$ cat config.mk
export PLATFORM = asap7
export DESIGN_NAME = cam_dvp_tx
export DESIGN_NICKNAME = d
export VERILOG_FILES = /design/src/rtl/cam_dvp_tx.sv
export SDC_FILE = /design/constraint.sdc
export NUM_CORES = 1
export LEC_CHECK = 0
export BUFFER_PORTS_ARGS = -buffer_cell BUFx2_ASAP7_75t_R
export CORE_ASPECT_RATIO = 1.2
export CORE_MARGIN = 1.5
export CORE_UTILIZATION = 40
export CORNER = BC
export DETAILED_ROUTE_END_ITERATION = 10
export PLACE_DENSITY_LB_ADDON = 0.1
export SETUP_SLACK_MARGIN = 10.0
export SYNTH_ARGS = -nofsm -noshare
export SYNTH_HDL_FRONTEND = slang
export SYNTH_SLANG_ARGS = --single-unit
export TNS_END_PERCENT = 1
$ cat constraint.sdc
# times in ps, capacitances in fF
create_clock -name clk -period 505 [get_ports clk]
set_input_delay 50.5 -clock clk [delete_from_list [all_inputs] [get_ports clk]]
set_output_delay 50.5 -clock clk [all_outputs]
set_load 1 [all_outputs]
$ cat src/rtl/cam_dvp_tx.sv
// Camera-side DVP transmitter: turns a valid/ready byte stream into vsync/href/data frames.
// Optional build macro CAM_DVP_TX_TEST_PATTERN_EN adds a col^row test pattern source.
module cam_dvp_tx #(
  parameter int unsigned LINE_BYTES = 320,
  parameter int unsigned LINES      = 120,
  parameter int unsigned VSYNC_LEN  = 8,
  parameter int unsigned VBP_LEN    = 16,
  parameter int unsigned HBLANK_LEN = 16,
  parameter int unsigned VFP_LEN    = 8
) (
  input  logic        clk,
  input  logic        resetn,
  input  logic        enable,
  input  logic        clear_status,
`ifdef CAM_DVP_TX_TEST_PATTERN_EN
  input  logic        pattern_sel,
`endif
  input  logic [7:0]  s_data,
  input  logic        s_valid,
  output logic        s_ready,
  output logic        cam_vsync,
  output logic        cam_href,
  output logic [7:0]  cam_dat,
  output logic        frame_done,
  output logic [15:0] frame_count,
  output logic        underrun
);

  function automatic int unsigned max2(input int unsigned a, input int unsigned b);
    return (a > b) ? a : b;
  endfunction

  localparam int unsigned MAX_LEN = max2(max2(max2(LINE_BYTES, VSYNC_LEN), max2(VBP_LEN, HBLANK_LEN)), VFP_LEN);
  localparam int unsigned CW      = $clog2(MAX_LEN + 1);
  localparam int unsigned LW      = $clog2(LINES + 1);

  typedef enum logic [2:0] {
    S_IDLE, S_VSYNC, S_VBP, S_LINE, S_HBLANK, S_VFP
  } state_t;

  state_t        state, state_n;
  logic [CW-1:0] cnt, cnt_n, len_m1;
  logic [LW-1:0] line, line_n;
  logic          cnt_last;
  logic          rdy_n;
  logic          fd_n;
  logic [7:0]    dat_n;

`ifdef CAM_DVP_TX_TEST_PATTERN_EN
  logic pat_q;
  logic pat_eff;

  // Pattern select is only taken at frame start so a frame is never mixed.
  assign pat_eff = (state == S_IDLE || state == S_VSYNC) ? pattern_sel : pat_q;

  always_ff @(posedge clk or negedge resetn) begin
    if (!resetn) pat_q <= 1'b0;
    else         pat_q <= pat_eff;
  end
`endif

  always_ff @(posedge clk or negedge resetn) begin
    if (!resetn) begin
      state <= S_IDLE;
      cnt   <= '0;
      line  <= '0;
    end else begin
      state <= state_n;
      cnt   <= cnt_n;
      line  <= line_n;
    end
  end

  // Next-state logic; every state's counter restarts at 0 on entry.
  always_comb begin
    state_n = state;
    cnt_n   = cnt + CW'(1);
    line_n  = line;
    len_m1  = '0;
    case (state)
      S_VSYNC:  len_m1 = CW'(VSYNC_LEN - 1);
      S_VBP:    len_m1 = CW'(VBP_LEN - 1);
      S_LINE:   len_m1 = CW'(LINE_BYTES - 1);
      S_HBLANK: len_m1 = CW'(HBLANK_LEN - 1);
      S_VFP:    len_m1 = CW'(VFP_LEN - 1);
      default:  len_m1 = '0;
    endcase
    cnt_last = (cnt == len_m1);

    case (state)
      S_IDLE: begin
        cnt_n = '0;
        if (enable) state_n = S_VSYNC;
      end
      S_VSYNC: if (cnt_last) begin
        state_n = S_VBP;
        cnt_n   = '0;
      end
      S_VBP: if (cnt_last) begin
        state_n = S_LINE;
        cnt_n   = '0;
        line_n  = '0;
      end
      S_LINE: if (cnt_last) begin
        cnt_n = '0;
        if (line == LW'(LINES - 1)) begin
          state_n = S_VFP;
          line_n  = '0;
        end else begin
          state_n = S_HBLANK;
        end
      end
      S_HBLANK: if (cnt_last) begin
        state_n = S_LINE;
        cnt_n   = '0;
        line_n  = line + LW'(1);
      end
      S_VFP: if (cnt_last) begin
        cnt_n   = '0;
        state_n = enable ? S_VSYNC : S_IDLE;
      end
      default: begin
        state_n = S_IDLE;
        cnt_n   = '0;
        line_n  = '0;
      end
    endcase
  end

  // Output decode from the upcoming state so every cam_* pin is a flop.
  always_comb begin
    rdy_n = ((state_n == S_VBP)    && (cnt_n == CW'(VBP_LEN - 1)))    ||
            ((state_n == S_HBLANK) && (cnt_n == CW'(HBLANK_LEN - 1))) ||
            ((state_n == S_LINE)   && (cnt_n <  CW'(LINE_BYTES - 1)));
    fd_n  = (state_n == S_VFP) && (cnt_n == CW'(VFP_LEN - 1));
    dat_n = 8'h00;
`ifdef CAM_DVP_TX_TEST_PATTERN_EN
    if (pat_eff) rdy_n = 1'b0;
    if (state_n == S_LINE) begin
      if (pat_eff)                dat_n = 8'(cnt_n) ^ 8'(line_n);
      else if (s_ready && s_valid) dat_n = s_data;
    end
`else
    if (state_n == S_LINE && s_ready && s_valid) dat_n = s_data;
`endif
  end

  always_ff @(posedge clk or negedge resetn) begin
    if (!resetn) begin
      s_ready     <= 1'b0;
      cam_vsync   <= 1'b0;
      cam_href    <= 1'b0;
      cam_dat     <= 8'h00;
      frame_done  <= 1'b0;
      frame_count <= 16'h0000;
      underrun    <= 1'b0;
    end else begin
      s_ready    <= rdy_n;
      cam_vsync  <= (state_n == S_VSYNC);
      cam_href   <= (state_n == S_LINE);
      cam_dat    <= dat_n;
      frame_done <= fd_n;
      if (fd_n) frame_count <= frame_count + 16'd1;
      // A missed slot outranks a simultaneous clear.
      if (s_ready && !s_valid) underrun <= 1'b1;
      else if (clear_status)   underrun <= 1'b0;
    end
  end

endmodule

==> results of run 1 <==
-- area by class of cell --
cell class | count | area (um2) | area share, %
Clock buffer | 5 | 0.510 | 1.09
Clock inverter | 3 | 0.262 | 0.562
Inverter | 47 | 2.10 | 4.50
Multi-Input combinational cell | 157 | 18.2 | 39.0
Sequential cell | 48 | 18.2 | 39.0
Tap cell | 80 | 2.33 | 5.00
Tie cell | 48 | 2.10 | 4.50
Timing Repair Buffer | 41 | 2.99 | 6.40
-- final timing paths --
path | cells past startpoint | from | to | slack, ps
setup / recovery | 8 | state[2] | frame_count[9] | 129
hold reg to reg | 1 | underrun | underrun | 38
min in group asynchronous | 1 | resetn | frame_count[4] | 27
setup reg to reg | 8 | state[2] | frame_count[9] | 129
hold / removal | 2 | clear_status | underrun | 9
max in group asynchronous | 1 | resetn | cnt[5] | 435
-- worst max-delay path, cell delays in order, from the launching register on --
cell and delay [ps]:
DFFASRHQNx1_ASAP7_75t_R 81, INVx1_ASAP7_75t_R 35, OR4x1_ASAP7_75t_R 38, AO221x1_ASAP7_75t_R 26
OR5x1_ASAP7_75t_R 38, AO211x2_ASAP7_75t_R 18, OR5x1_ASAP7_75t_R 65, OR5x1_ASAP7_75t_R 45
XNOR2x1_ASAP7_75t_R 10
-- per-stage QoR --
step | area [um2] | setup WS (ps) | instances
3_5_place_dp | 45.9 | 135 | 421
6_report | 46.7 | 129 | 429
2_1_floorplan | 41.8 | 200 | 312
5_1_grt | 46.7 | 119 | 429
4_1_cts | 46.7 | 132 | 429
3_3_place_gp | 45.9 | 137 | 421
-- where the power goes --
part           switching, mW  internal [mW]  total [mW]  leakage [nW]
Sequential          0.000516         0.0990      0.0996          5.42
Clock                 0.0512         0.0280      0.0792         0.576
Combinational        0.00846        0.00432      0.0128          18.0
-- flip-flops by register name, summed over array words and instances (netlist names) --
signal and count:
underrun 1, cam_dat 8, frame_done 1, state 3, line 7, s_ready 1, frame_count 16, cam_href 1
cam_vsync 1, cnt 9
-- layout by cell type, fill, tap and decap left out, types with 2 or more instances in the layout --
cell | Yosys | routed
XNOR2x2_ASAP7_75t_R | 13 | 13
AO211x2_ASAP7_75t_R | 3 | 3
AO32x1_ASAP7_75t_R | 3 | 3
OR3x1_ASAP7_75t_R | 15 | 15
NAND2x1_ASAP7_75t_R | 9 | 9
BUFx4_ASAP7_75t_R | 0 | 5
AND4x1_ASAP7_75t_R | 4 | 4
AOI221x1_ASAP7_75t_R | 2 | 2
BUFx2_ASAP7_75t_R | 3 | 41
AOI211x1_ASAP7_75t_R | 3 | 3
AOI22x1_ASAP7_75t_R | 5 | 5
NAND3x1_ASAP7_75t_R | 3 | 3
OR2x2_ASAP7_75t_R | 4 | 4
AO31x2_ASAP7_75t_R | 2 | 2
AND3x1_ASAP7_75t_R | 13 | 13
XNOR2x1_ASAP7_75t_R | 2 | 2
OA211x2_ASAP7_75t_R | 2 | 2
OR5x1_ASAP7_75t_R | 6 | 6
OAI21x1_ASAP7_75t_R | 7 | 7
AOI21x1_ASAP7_75t_R | 3 | 3
AO21x1_ASAP7_75t_R | 6 | 6
DFFASRHQNx1_ASAP7_75t_R | 48 | 48
OR4x1_ASAP7_75t_R | 8 | 8
INVx2_ASAP7_75t_R | 3 | 3
TIEHIx1_ASAP7_75t_R | 1 | 48
XOR2x2_ASAP7_75t_R | 3 | 3
AND2x2_ASAP7_75t_R | 20 | 20
INVx1_ASAP7_75t_R | 44 | 44
OAI22x1_ASAP7_75t_R | 2 | 2
NOR2x1_ASAP7_75t_R | 11 | 11
-- routing by layer --
| metal | up-vias | wire length [um] |
|---|---|---|
| M7 | - | 0 |
| M6 | 0 | 0 |
| M5 | 0 | 35 |
| M4 | 30 | 33 |
| M3 | 92 | 349 |
| M2 | 1458 | 269 |
| M1 | 999 | - |
-- cells by family after synthesis --
logic type / count (synthesis) / synth area share (%)
AND/OR/NAND/NOR: 98 / 23.7
buffers and inverters: 59 / 8.39
flip-flops: 48 / 45.7
AO/OA/AOI/OAI: 41 / 14.7
XOR/XNOR: 18 / 7.33
other: 1 / 0.110
==> impl_table.tex, run 1 <==
\begin{tabular}{lr}
\hline
Metric & Value \\
\hline
\multicolumn{2}{l}{\textbf{Global routing}} \\
\quad M2 global-route usage & 11.1\% \\
\quad Pin count of the biggest net entering global routing & 49 \\
\quad Total Routing Usage GR & 5.12\% \\
\quad Vias in the first global route & 2446 \\
\quad M4 Usage GRT & 1.45\% \\
\quad Wire length of the first global-routing pass & 1150 um \\
\quad Total overflow reported by the global router & 0 \\
\quad Grt peak-use layer & M2 \\
\quad M3 track demand over resource & 10.3\% \\
\multicolumn{2}{l}{\textbf{Synthesis}} \\
\quad Main area contributors after synthesis & DFFASRHQNx1\_ASAP7\_75t\_R, XNOR2x2\_ASAP7\_75t\_R, INVx1\_ASAP7\_75t\_R \\
\quad Post-synthesis cell count & 265 \\
\quad Per-instance average area after synthesis & 0.150 um2 \\
\quad Netlist Area Pre-Place & 39.8 um2 \\
\quad Cell with the most instances after synthesis & DFFASRHQNx1\_ASAP7\_75t\_R \\
\quad Primary flip-flop cell chosen by synthesis mapping & DFFASRHQNx1\_ASAP7\_75t\_R \\
\quad Share of synthesized area occupied by flip-flops and latches & 45.7\% \\
\quad Number of unique standard cell types used by synthesis & 39 \\
\quad Number of flip-flops and latches in the synthesized netlist & 48 \\
\quad Number of warning messages in the yosys log & 1 \\
\quad Proportion of synthesized flip-flops having asynchronous set or reset & 100\% \\
\quad Share of the synthesized area in the top cell type & 45.7\% \\
\quad Cell type contributing the most total cell area after synthesis & DFFASRHQNx1\_ASAP7\_75t\_R \\
\quad Top cell types by occurrence after synthesis & DFFASRHQNx1\_ASAP7\_75t\_R, INVx1\_ASAP7\_75t\_R, AND2x2\_ASAP7\_75t\_R, OR3x1\_ASAP7\_75t\_R \\
\multicolumn{2}{l}{\textbf{Clocking}} \\
\quad Max Root-Sink Buffers & 2 \\
\quad Buffer type at the clock tree root & BUFx4\_ASAP7\_75t\_R \\
\quad Clock network latency to the later pin of the worst-skew pair & 44 ps \\
\quad Clock tree from TritonCTS & built \\
\quad Post-cts repair resize count & 0 \\
\quad Post-CTS setup buffer count & 0 \\
\quad Hold-fix buffers at CTS & 0 \\
\quad TritonCTS Buffers & 5 \\
\quad H-tree Lvls & 2 \\
\quad Clock slew at reported path FFs & 22 ps \\
\quad Sink Count & 48 \\
\multicolumn{2}{l}{\textbf{STA}} \\
\quad Unrepaired setup endpoints after global routing & no \\
\quad Final Hold Slack & 9.06 ps \\
\quad Number of hold-slack violations in the final timing report & 0 \\
\quad Top achievable clock speed & 2660 MHz \\
\quad Sum of negative setup slack & 0 ps \\
\quad Ratio of final minimum period to clock period & 74.4\% \\
\quad Final setup vio count & 0 \\
\quad Slew margin rel. & 45.7\% \\
\quad Final critical-path required period & 376 ps \\
\quad Transition time of the tightest slew-check pin & 174 ps \\
\quad Final worst clock skew & 3.03 ps \\
\quad Final count of pins violating max slew & 0 \\
\multicolumn{2}{l}{\textbf{Detailed routing}} \\
\quad Number of nets with antenna violations after routing & 0 \\
\quad DRC violations left & 0 \\
\quad Routed via count divided by cell count & 6.01 \\
\quad Routed Wire Length & 688 um \\
\quad Via count & 2579 \\
\quad Average wire length per cell after detail routing & 1.60 um \\
\quad Number of design-rule violations left by the first detailed-router iteration & 55 \\
\quad Iteration count of the initial detailed-routing pass & 3 \\
\multicolumn{2}{l}{\textbf{Floorplanning}} \\
\quad Core Region & 98.0 um2 \\
\quad Floorplan die height & 13.9 um \\
\quad Core Rows & 40 \\
\quad Full die area & 169 um2 \\
\quad I/O pin count & 42 \\
\quad Width of the die & 12.1 um \\
\quad Starting density of the core & 40.6\% \\
\multicolumn{2}{l}{\textbf{Setup path}} \\
\quad Nature of the critical path endpoint & flip-flop \\
\quad Critical path type & flip-flop to flip-flop \\
\quad Data required, critical path & 536 ps \\
\quad Critical Path Start Type & flip-flop \\
\quad Crit Path Max Fanout & 14 \\
\quad Critical Path AT & 407 ps \\
\multicolumn{2}{l}{\textbf{Min path}} \\
\quad Worst min path class & primary input to flip-flop \\
\multicolumn{2}{l}{\textbf{Finish}} \\
\quad \# nets final & 361 \\
\quad Post-Route Utilization & 47.7\% \\
\quad Antenna Cells & 0 \\
\quad Area Growth Syn to Fin & 17.4\% \\
\quad Filler cell count in the final layout & 566 \\
\quad Proportion of layout cells with a drive suffix above 1 & 29.8\% \\
\multicolumn{2}{l}{\textbf{Power}} \\
\quad Sum of internal, switching and leakage power & 0.192 mW \\
\quad Power Dens Cells & 4100 nW/um2 \\
\quad Leakage & 24.0 nW \\
\quad IR drop worst, VDD & 0.00202 V \\
\multicolumn{2}{l}{\textbf{Placement}} \\
\quad DP Wirelength & 517 um \\
\quad Port buffer count & 41 \\
\quad Routability congestion estimate & 0.506 \\
\multicolumn{2}{l}{\textbf{Run}} \\
\quad Max-capacitance violation count & 0 \\
\multicolumn{2}{l}{\textbf{Run status}} \\
\quad Result of the run & complete, no violations \\
\hline
\end{tabular}
Note: power is estimated with default switching activity, not from simulation.
==> run 2: changes to the inputs <==
Settings changed: ABC_AREA from default to 1.
Clock period 505 ps to 360 ps, I/O delays scaled along.
==> run 2 against run 1 <==
Via count increased by 27%. Non-clock buffer count increased by 14. Wire length increased by 31%. Power increased by 48%. Combinational power increased by 64%. Register-to-register slack got worse by 100 ps.
==> impl_table.tex, run 2 <==
\begin{tabular}{lr}
\hline
Metric & Value \\
\hline
\multicolumn{2}{l}{\textbf{Setup path}} \\
\quad Critical Path AT & 363 ps (-44 ps) \\
\quad Crit Path Max Fanout & 15 (+1) \\
\quad Critical path type & flip-flop to flip-flop \\
\quad Data required, critical path & 390 ps (-145 ps) \\
\quad Critical Path Start Type & flip-flop \\
\quad Cell repeated most along the worst path & OAI21x1\_ASAP7\_75t\_R \\
\quad Nature of the critical path endpoint & flip-flop \\
\quad Cell breakdown of the critical path & BUFx3, NAND2x2, OAI21x1, XOR2x2, OAI21x1, NOR2x2, NOR2x2, INVx2, OAI21x1, AOI21x1, NAND2x2, OAI21x1 \\
\quad Crit path launch & state[1] \\
\quad Max incr delay on CP & 57 ps (-24 ps) \\
\quad WP buf/inv & 2 (+1) \\
\quad Highest-delay cell along the critical path & DFFASRHQNx1\_ASAP7\_75t\_R \\
\quad Start of the worst register-to-register path & state[1] \\
\quad Category of cells accounting for the largest share of critical-path delay & compound AO/OA/AOI/OAI gates \\
\multicolumn{2}{l}{\textbf{Power}} \\
\quad IR drop worst, VDD & 0.00219 V (+8.2\%) \\
\quad Fraction of power spent switching nets & 29.1\% (-2.3 points) \\
\quad Part of the total power dissipated in sequential elements & 44.6\% (-7.4 points) \\
\quad Sw Pwr & 0.0824 mW (+37\%) \\
\quad Clock power frac & 48.0\% (+6.7 points) \\
\quad Internal Dissipation & 0.201 mW (+53\%) \\
\quad Power Dens Cells & 4820 nW/um2 (+18\%) \\
\quad Leakage & 31.6 nW (+32\%) \\
\quad Logic gate share of total power & 7.4\% (+0.7 points) \\
\multicolumn{2}{l}{\textbf{Synthesis}} \\
\quad Top cell types by occurrence after synthesis & INVx1\_ASAP7\_75t\_R, OAI21x1\_ASAP7\_75t\_R, DFFASRHQNx1\_ASAP7\_75t\_R, NOR2x1\_ASAP7\_75t\_R, NAND2x1\_ASAP7\_75t\_R \\
\quad Share of the synthesized area in the top cell type & 36.1\% (-9.7 points) \\
\quad Post-synthesis cell count & 379 (+43\%) \\
\quad Proportion of synthesized flip-flops having asynchronous set or reset & 100\% (unchanged) \\
\quad Number of unique standard cell types used by synthesis & 27 (-31\%) \\
\quad Number of warning messages in the yosys log & 1 (unchanged) \\
\quad Netlist Area Pre-Place & 50.5 um2 (+27\%) \\
\quad Share of synthesized area occupied by flip-flops and latches & 36.1\% (-9.7 points) \\
\quad Per-instance average area after synthesis & 0.133 um2 (-11\%) \\
\quad Cell with the most instances after synthesis & INVx1\_ASAP7\_75t\_R \\
\quad Cell type contributing the most total cell area after synthesis & DFFASRHQNx1\_ASAP7\_75t\_R \\
\quad Main area contributors after synthesis & DFFASRHQNx1\_ASAP7\_75t\_R, OAI21x1\_ASAP7\_75t\_R, NOR2x1\_ASAP7\_75t\_R \\
\quad Primary flip-flop cell chosen by synthesis mapping & DFFASRHQNx1\_ASAP7\_75t\_R \\
\quad Number of flip-flops and latches in the synthesized netlist & 48 (unchanged) \\
\multicolumn{2}{l}{\textbf{Placement}} \\
\quad Port buffer count & 41 (unchanged) \\
\quad Cell area reported after detailed placement & 56.9 um2 (+24\%) \\
\quad DP Wirelength & 707 um (+37\%) \\
\quad Routability congestion estimate & 0.534 (+5.4\%) \\
\multicolumn{2}{l}{\textbf{STA}} \\
\quad Sum of negative setup slack & 0 ps (unchanged) \\
\quad Final count of pins violating max slew & 0 (unchanged) \\
\quad Number of hold-slack violations in the final timing report & 0 (unchanged) \\
\quad Final setup vio count & 0 (unchanged) \\
\quad Slew margin rel. & 47.4\% (+1.8 points) \\
\quad Unrepaired setup endpoints after global routing & no \\
\quad Ratio of final minimum period to clock period & 92.4\% (+18 points) \\
\quad Top achievable clock speed & 3010 MHz (+13\%) \\
\quad Transition time of the tightest slew-check pin & 168 ps (-5.61 ps) \\
\quad Final worst clock skew & 2.90 ps (-0.127 ps) \\
\quad Final critical-path required period & 333 ps (-43.4 ps) \\
\multicolumn{2}{l}{\textbf{Finish}} \\
\quad Commonest non-fill, non-tap cell in the layout & INVx1\_ASAP7\_75t\_R \\
\quad Antenna Cells & 0 (unchanged) \\
\quad Proportion of layout cells with a drive suffix above 1 & 24.7\% (-5.1 points) \\
\quad \# nets final & 490 (+36\%) \\
\quad Final Cell Area & 58.7 um2 (+26\%) \\
\quad Top register by number of flip-flops & frame\_count \\
\quad Biggest registers after layout & frame\_count: 16 flops, cnt: 9 flops, cam\_dat: 8 flops \\
\quad Area Growth Syn to Fin & 16.3\% \\
\quad Largest register FFs & 16 (unchanged) \\
\quad Leading cell types in the layout, fill and taps excluded & INVx1\_ASAP7\_75t\_R, BUFx2\_ASAP7\_75t\_R, OAI21x1\_ASAP7\_75t\_R, DFFASRHQNx1\_ASAP7\_75t\_R, TIEHIx1\_ASAP7\_75t\_R \\
\multicolumn{2}{l}{\textbf{Floorplanning}} \\
\quad Floorplan die height & 15.3 um (+9.9\%) \\
\quad Width of the die & 13.3 um (+9.5\%) \\
\quad Starting density of the core & 40.7\% (+0.083 points) \\
\quad Full die area & 203 um2 (+20\%) \\
\quad I/O pin count & 42 (unchanged) \\
\quad Core Region & 124 um2 (+27\%) \\
\quad Core Rows & 45 (+13\%) \\
\multicolumn{2}{l}{\textbf{Clocking}} \\
\quad Clock tree from TritonCTS & built \\
\quad H-tree Lvls & 2 (unchanged) \\
\quad Sink Count & 48 (unchanged) \\
\quad TritonCTS Buffers & 5 (unchanged) \\
\quad Buffer type at the clock tree root & BUFx4\_ASAP7\_75t\_R \\
\quad Clock network latency to the later pin of the worst-skew pair & 44 ps (about the same) \\
\quad Max Root-Sink Buffers & 2 (unchanged) \\
\quad Post-cts repair resize count & 0 (unchanged) \\
\quad Clock slew at reported path FFs & 21 ps (about the same) \\
\multicolumn{2}{l}{\textbf{Detailed routing}} \\
\quad Via count & 3283 (+27\%) \\
\quad WL M4 & 41 um (+24\%) \\
\quad Iteration count of the initial detailed-routing pass & 2 (-1) \\
\quad Average wire length per cell after detail routing & 1.59 um (-0.87\%) \\
\quad Wire length on M2 & 349 um (+30\%) \\
\quad Routed via count divided by cell count & 5.78 (-3.9\%) \\
\quad Detailed-routed wire length on M3 & 481 um (+38\%) \\
\quad Number of design-rule violations left by the first detailed-router iteration & 31 (-44\%) \\
\quad Routed Wire Length & 903 um (+31\%) \\
\quad DRC violations left & 0 (unchanged) \\
\quad Number of nets with antenna violations after routing & 0 (unchanged) \\
\multicolumn{2}{l}{\textbf{Global routing}} \\
\quad Wire length of the first global-routing pass & 1520 um (+32\%) \\
\quad M3 track demand over resource & 12.6\% (+2.3 points) \\
\quad M4 Usage GRT & 1.31\% (-0.14 points) \\
\quad Grt peak-use layer & M3 \\
\quad Pin count of the biggest net entering global routing & 49 (unchanged) \\
\quad Total overflow reported by the global router & 0 (unchanged) \\
\quad Total Routing Usage GR & 5.72\% (+0.60 points) \\
\quad Vias in the first global route & 3258 (+33\%) \\
\quad M2 global-route usage & 11.7\% (+0.63 points) \\
\multicolumn{2}{l}{\textbf{Min path}} \\
\quad Startpoint of the most critical hold path & s\_valid \\
\quad Worst min path class & primary input to flip-flop \\
\multicolumn{2}{l}{\textbf{Run}} \\
\quad Max-capacitance violation count & 0 (unchanged) \\
\multicolumn{2}{l}{\textbf{Run status}} \\
\quad Result of the run & complete, no violations \\
\hline
\end{tabular}
-- run 2: changes by cell type after synthesis, moves of 15 or more --
cell and delta:
OAI21x1_ASAP7_75t_R +43, NOR2x1_ASAP7_75t_R +33, INVx1_ASAP7_75t_R +25, OR3x1_ASAP7_75t_R -15, NAND2x1_ASAP7_75t_R +30, XOR2x2_ASAP7_75t_R +17
-- run 2: area by class of cell --
type	count	area, um2
inverter	73	3.31
tap	90	2.62
multi-input combinational	246	27.4
fill	707	65.3
sequential	48	18.2
clock buffer	7	0.919
timing repair buffer	55	4.07
clock inverter	1	0.102
tie	48	2.10
-- run 2: kinds of logic after synthesis --
kind of cell / after synthesis / share of synthesized area (%)
flops: 48 / 36.1
buf+inv: 84 / 9.62
xor+xnor: 23 / 7.31
simple gates: 140 / 28.2
compound gates: 83 / 18.8
other cells: 1 / 0.0867
-- run 2: per-layer routing --
| metal | vias to the layer above | part of all wire [%] |
|---|---|---|
| M5 | 0 | 3.3 |
| M2 | 1815 | 39 |
| M7 | - | 0 |
| M1 | 1324 | - |
| M6 | 0 | 0 |
| M4 | 35 | 4.5 |
| M3 | 109 | 53 |
-- run 2: metrics by stage --
step / cells / total power, mW / setup slack (ps) / utilization [%] / hold slack, ps
global route: 568 / 0.294 / 13.8 / 47.3 / 7.33
detailed placement: 550 / 0.149 / 33.9 / 45.9 / 37.9
floorplan: 426 / 0.139 / 60.0 / - / 19.1
finish: 568 / 0.283 / 27.5 / 47.3 / 9.18
global placement: 550 / 0.149 / 38.4 / 45.9 / 38.6
CTS: 568 / 0.288 / 30.3 / 47.3 / 7.94
-- run 2: worst min-delay path: cells and delay by family --
| family | cells | cell delay, ps |
|---|---|---|
| AO/OA/AOI/OAI | 1 | 6 |
| buffers and inverters | 2 | 25 |
-- run 2: final timing paths --
path	endpoint	cells past startpoint	slack [ps]
max reg2reg	frame_count[1]	12	27
min in group asynchronous	line[5]	1	19
max	frame_count[1]	12	27
min	underrun	3	9
min reg2reg	frame_count[15]	3	50
max in group asynchronous	frame_count[0]	1	305
-- run 2: what timing repair did --
item	in CTS	in global routing
hold endpoints to repair	9	0
hold buffers	10	0
setup buffers	0	0
-- run 2: power groups by stage --
| stage | combinational (mW) | sequential [mW] | clock (mW) |
|---|---|---|---|
| floorplan | 0.00881 | 0.130 | 0 |
| global placement | 0.0186 | 0.130 | 0 |
| detailed placement | 0.0187 | 0.130 | 0 |
| CTS | 0.0211 | 0.126 | 0.140 |
| global route | 0.0226 | 0.126 | 0.145 |
| finish | 0.0210 | 0.126 | 0.136 |
==> run 3: changes to the inputs <==
Settings changed: CORE_UTILIZATION 40 to 60, GPL_ROUTABILITY_DRIVEN from default to 0.
==> run 3 against run 2 <==
Critical path depth decreased by 1. Power decreased by 13%. Cell count decreased by 3.2%. Via count increased by 0.49%. Design area decreased by 1.4%. Maximum frequency decreased by 0.55%. Wire length decreased by 6.4%. Critical endpoint is now frame_count[6]. Die area decreased by 27%. Clock power decreased by 27%. Combinational power about the same. Worst setup slack got worse by 1.8 ps. Sequential power about the same.
==> impl_table.tex, run 3 (same netlist as run 2, synthesis figures left out) <==
\begin{tabular}{lr}
\hline
Metric & Value \\
\hline
\multicolumn{2}{l}{\textbf{Clocking}} \\
\quad Clock network latency to the later pin of the worst-skew pair & 42 ps (-2 ps) \\
\quad Clock slew at reported path FFs & 32 ps (+11 ps) \\
\quad Buffer type at the clock tree root & BUFx2\_ASAP7\_75t\_R \\
\quad H-tree Lvls & 2 (unchanged) \\
\quad TritonCTS Buffers & 5 (unchanged) \\
\quad Clock tree from TritonCTS & built \\
\quad Post-CTS setup buffer count & 0 (unchanged) \\
\quad Sink Count & 48 (unchanged) \\
\quad Max Root-Sink Buffers & 2 (unchanged) \\
\multicolumn{2}{l}{\textbf{Global routing}} \\
\quad Pin count of the biggest net entering global routing & 49 (unchanged) \\
\quad Total Routing Usage GR & 7.33\% (+1.6 points) \\
\quad Total overflow reported by the global router & 0 (unchanged) \\
\quad Wire length of the first global-routing pass & 1410 um (-7.0\%) \\
\quad Vias in the first global route & 3115 (-4.4\%) \\
\multicolumn{2}{l}{\textbf{Detailed routing}} \\
\quad Number of nets with antenna violations after routing & 0 (unchanged) \\
\quad DRC violations left & 0 (unchanged) \\
\quad Average wire length per cell after detail routing & 1.54 um (-3.4\%) \\
\quad Routed via count divided by cell count & 6.00 (+3.8\%) \\
\quad WL M4 & 55 um (+34\%) \\
\quad Via count & 3299 (+0.49\%) \\
\quad Iteration count of the initial detailed-routing pass & 3 (+1) \\
\quad Wire length on M2 & 297 um (-15\%) \\
\quad Number of design-rule violations left by the first detailed-router iteration & 71 (+130\%) \\
\quad Routed Wire Length & 845 um (-6.4\%) \\
\quad Detailed-routed wire length on M3 & 474 um (-1.5\%) \\
\multicolumn{2}{l}{\textbf{Floorplanning}} \\
\quad Starting density of the core & 62.4\% (+22 points) \\
\quad Core Rows & 36 (-20\%) \\
\quad Full die area & 148 um2 (-27\%) \\
\quad Width of the die & 11.4 um (-14\%) \\
\quad I/O pin count & 42 (unchanged) \\
\quad Floorplan die height & 13.0 um (-15\%) \\
\quad Core Region & 80.8 um2 (-35\%) \\
\multicolumn{2}{l}{\textbf{Setup path}} \\
\quad Data required, critical path & 388 ps (-3 ps) \\
\quad Critical Path Start Type & flip-flop \\
\quad Nature of the critical path endpoint & flip-flop \\
\quad Endpoint of the worst-slack reg-to-reg timing path & frame\_count[6] \\
\quad Register-to-Register Path Depth & 11 (-1) \\
\quad Crit path launch & state[2] \\
\quad Start of the worst register-to-register path & state[2] \\
\quad Endpoint of the most critical setup path & frame\_count[6] \\
\quad Worst setup slack for register-to-register paths & 26 ps (-2 ps) \\
\quad Critical Path AT & 362 ps (about the same) \\
\quad Critical path type & flip-flop to flip-flop \\
\quad Crit Path Max Fanout & 15 (unchanged) \\
\multicolumn{2}{l}{\textbf{Finish}} \\
\quad Combined flip-flop and latch cell area & 18.2 um2 (unchanged) \\
\quad Leading cell types in the layout, fill and taps excluded & INVx1\_ASAP7\_75t\_R, BUFx2\_ASAP7\_75t\_R, OAI21x1\_ASAP7\_75t\_R, DFFASRHQNx1\_ASAP7\_75t\_R, TIEHIx1\_ASAP7\_75t\_R \\
\quad Filler cell count in the final layout & 471 (-33\%) \\
\quad Largest register FFs & 16 (unchanged) \\
\quad Top register by number of flip-flops & frame\_count \\
\quad Area Growth Syn to Fin & 14.7\% \\
\quad Antenna Cells & 0 (unchanged) \\
\quad Commonest non-fill, non-tap cell in the layout & INVx1\_ASAP7\_75t\_R \\
\quad Proportion of layout cells with a drive suffix above 1 & 24.7\% (unchanged) \\
\quad Biggest registers after layout & frame\_count: 16 flops, cnt: 9 flops, cam\_dat: 8 flops \\
\quad \# nets final & 491 (+0.20\%) \\
\quad Combined area of the multi-input logic cells & 27.4 um2 (unchanged) \\
\multicolumn{2}{l}{\textbf{STA}} \\
\quad Number of hold-slack violations in the final timing report & 0 (unchanged) \\
\quad Final critical-path required period & 334 ps (+1.83 ps) \\
\quad Ratio of final minimum period to clock period & 92.9\% (+0.51 points) \\
\quad Final worst clock skew & 4.32 ps (+1.42 ps) \\
\quad Final count of pins violating max slew & 0 (unchanged) \\
\quad Final setup vio count & 0 (unchanged) \\
\quad Unrepaired setup endpoints after global routing & no \\
\quad Final Hold Slack & 10.7 ps (+1.53 ps) \\
\quad Transition time of the tightest slew-check pin & 160 ps (-7.80 ps) \\
\quad Top achievable clock speed & 2990 MHz (-0.55\%) \\
\quad Sum of negative setup slack & 0 ps (unchanged) \\
\quad Slew margin rel. & 49.8\% (+2.4 points) \\
\multicolumn{2}{l}{\textbf{Placement}} \\
\quad Port buffer count & 41 (unchanged) \\
\quad DP Wirelength & 680 um (-3.9\%) \\
\multicolumn{2}{l}{\textbf{Run}} \\
\quad Max-capacitance violation count & 0 (unchanged) \\
\multicolumn{2}{l}{\textbf{Power}} \\
\quad Power Dens Cells & 4260 nW/um2 (-12\%) \\
\quad IR drop worst, VDD & 0.00212 V (-3.0\%) \\
\quad Leakage & 31.3 nW (-0.74\%) \\
\multicolumn{2}{l}{\textbf{Run status}} \\
\quad Result of the run & complete, no violations \\
\multicolumn{2}{l}{\textbf{Min path}} \\
\quad Worst min path class & primary input to flip-flop \\
\hline
\end{tabular}
==> run 3: cell types whose count changed in the layout (fill, tap and decap cells not counted) <==
cell and delta:
BUFx12_ASAP7_75t_R -1, BUFx2_ASAP7_75t_R +5, BUFx3_ASAP7_75t_R +1, BUFx4_ASAP7_75t_R -5
==> run 3: critical path, stage by stage (launching register included) <==
cell and delay [ps]:
DFFASRHQNx1_ASAP7_75t_R 69, NAND2x2_ASAP7_75t_R 28, OAI21x1_ASAP7_75t_R 34, XOR2x2_ASAP7_75t_R 35, OAI21x1_ASAP7_75t_R 22, NOR2x2_ASAP7_75t_R 23, NOR2x2_ASAP7_75t_R 13, INVx2_ASAP7_75t_R 8
OAI21x1_ASAP7_75t_R 13, AOI21x1_ASAP7_75t_R 19, NAND2x2_ASAP7_75t_R 27, OAI21x1_ASAP7_75t_R 18
==> run 3: what timing repair did <==
action,4_1_cts,5_1_grt
hold buffers,2,8
resized for setup,0,0
hold endpoints to repair,1,8
setup endpoints to repair,0,0
==> run 3: worst min path at each step <==
stage	start	endpoint	slack, ps	cells past startpoint
2_1_floorplan	resetn	cam_dat[0]	19	0
3_3_place_gp	s_ready	underrun	38	1
3_5_place_dp	s_ready	underrun	38	1
4_1_cts	s_data[4]	cam_dat[4]	2	2
5_1_grt	s_valid	underrun	8	3
6_report	s_valid	underrun	11	3
==> run 3: area by class of cell <==
cell class	count	share of cell area [%]
tie cells	48	3.63
inverters	73	5.72
multi-input cells	246	47.3
clock buffers	6	0.932
clock inverters	1	0.176
repair buffers	56	7.18
well taps	72	3.63
flip-flops and latches	48	31.4
==> run 3: where the power goes <==
group	internal, mW	switching (mW)
Clock	0.0341	0.0652
Combinational	0.00808	0.0129
Sequential	0.126	0.000737
Total	0.168	0.0789
==> run 3: stage by stage <==
step	cells	total power, mW	cell area, um2	setup WS, ps	util, %
final	550	0.247	57.9	25.6	71.6
after global routing	550	0.254	57.9	17.0	71.6
after CTS	542	0.245	57.3	30.2	70.9
after detailed placement	533	0.149	56.5	35.7	69.9
after global placement	533	0.149	56.5	38.4	69.9
after floorplan	426	0.139	52.5	60.0	-
==> run 3: metal layers <==
metal,GRT usage (%),share of wire [%]
M2,14.8,35
M7,0,0
M6,0,0
M3,16.6,56
M5,1.77,2.1
M4,2.11,6.5
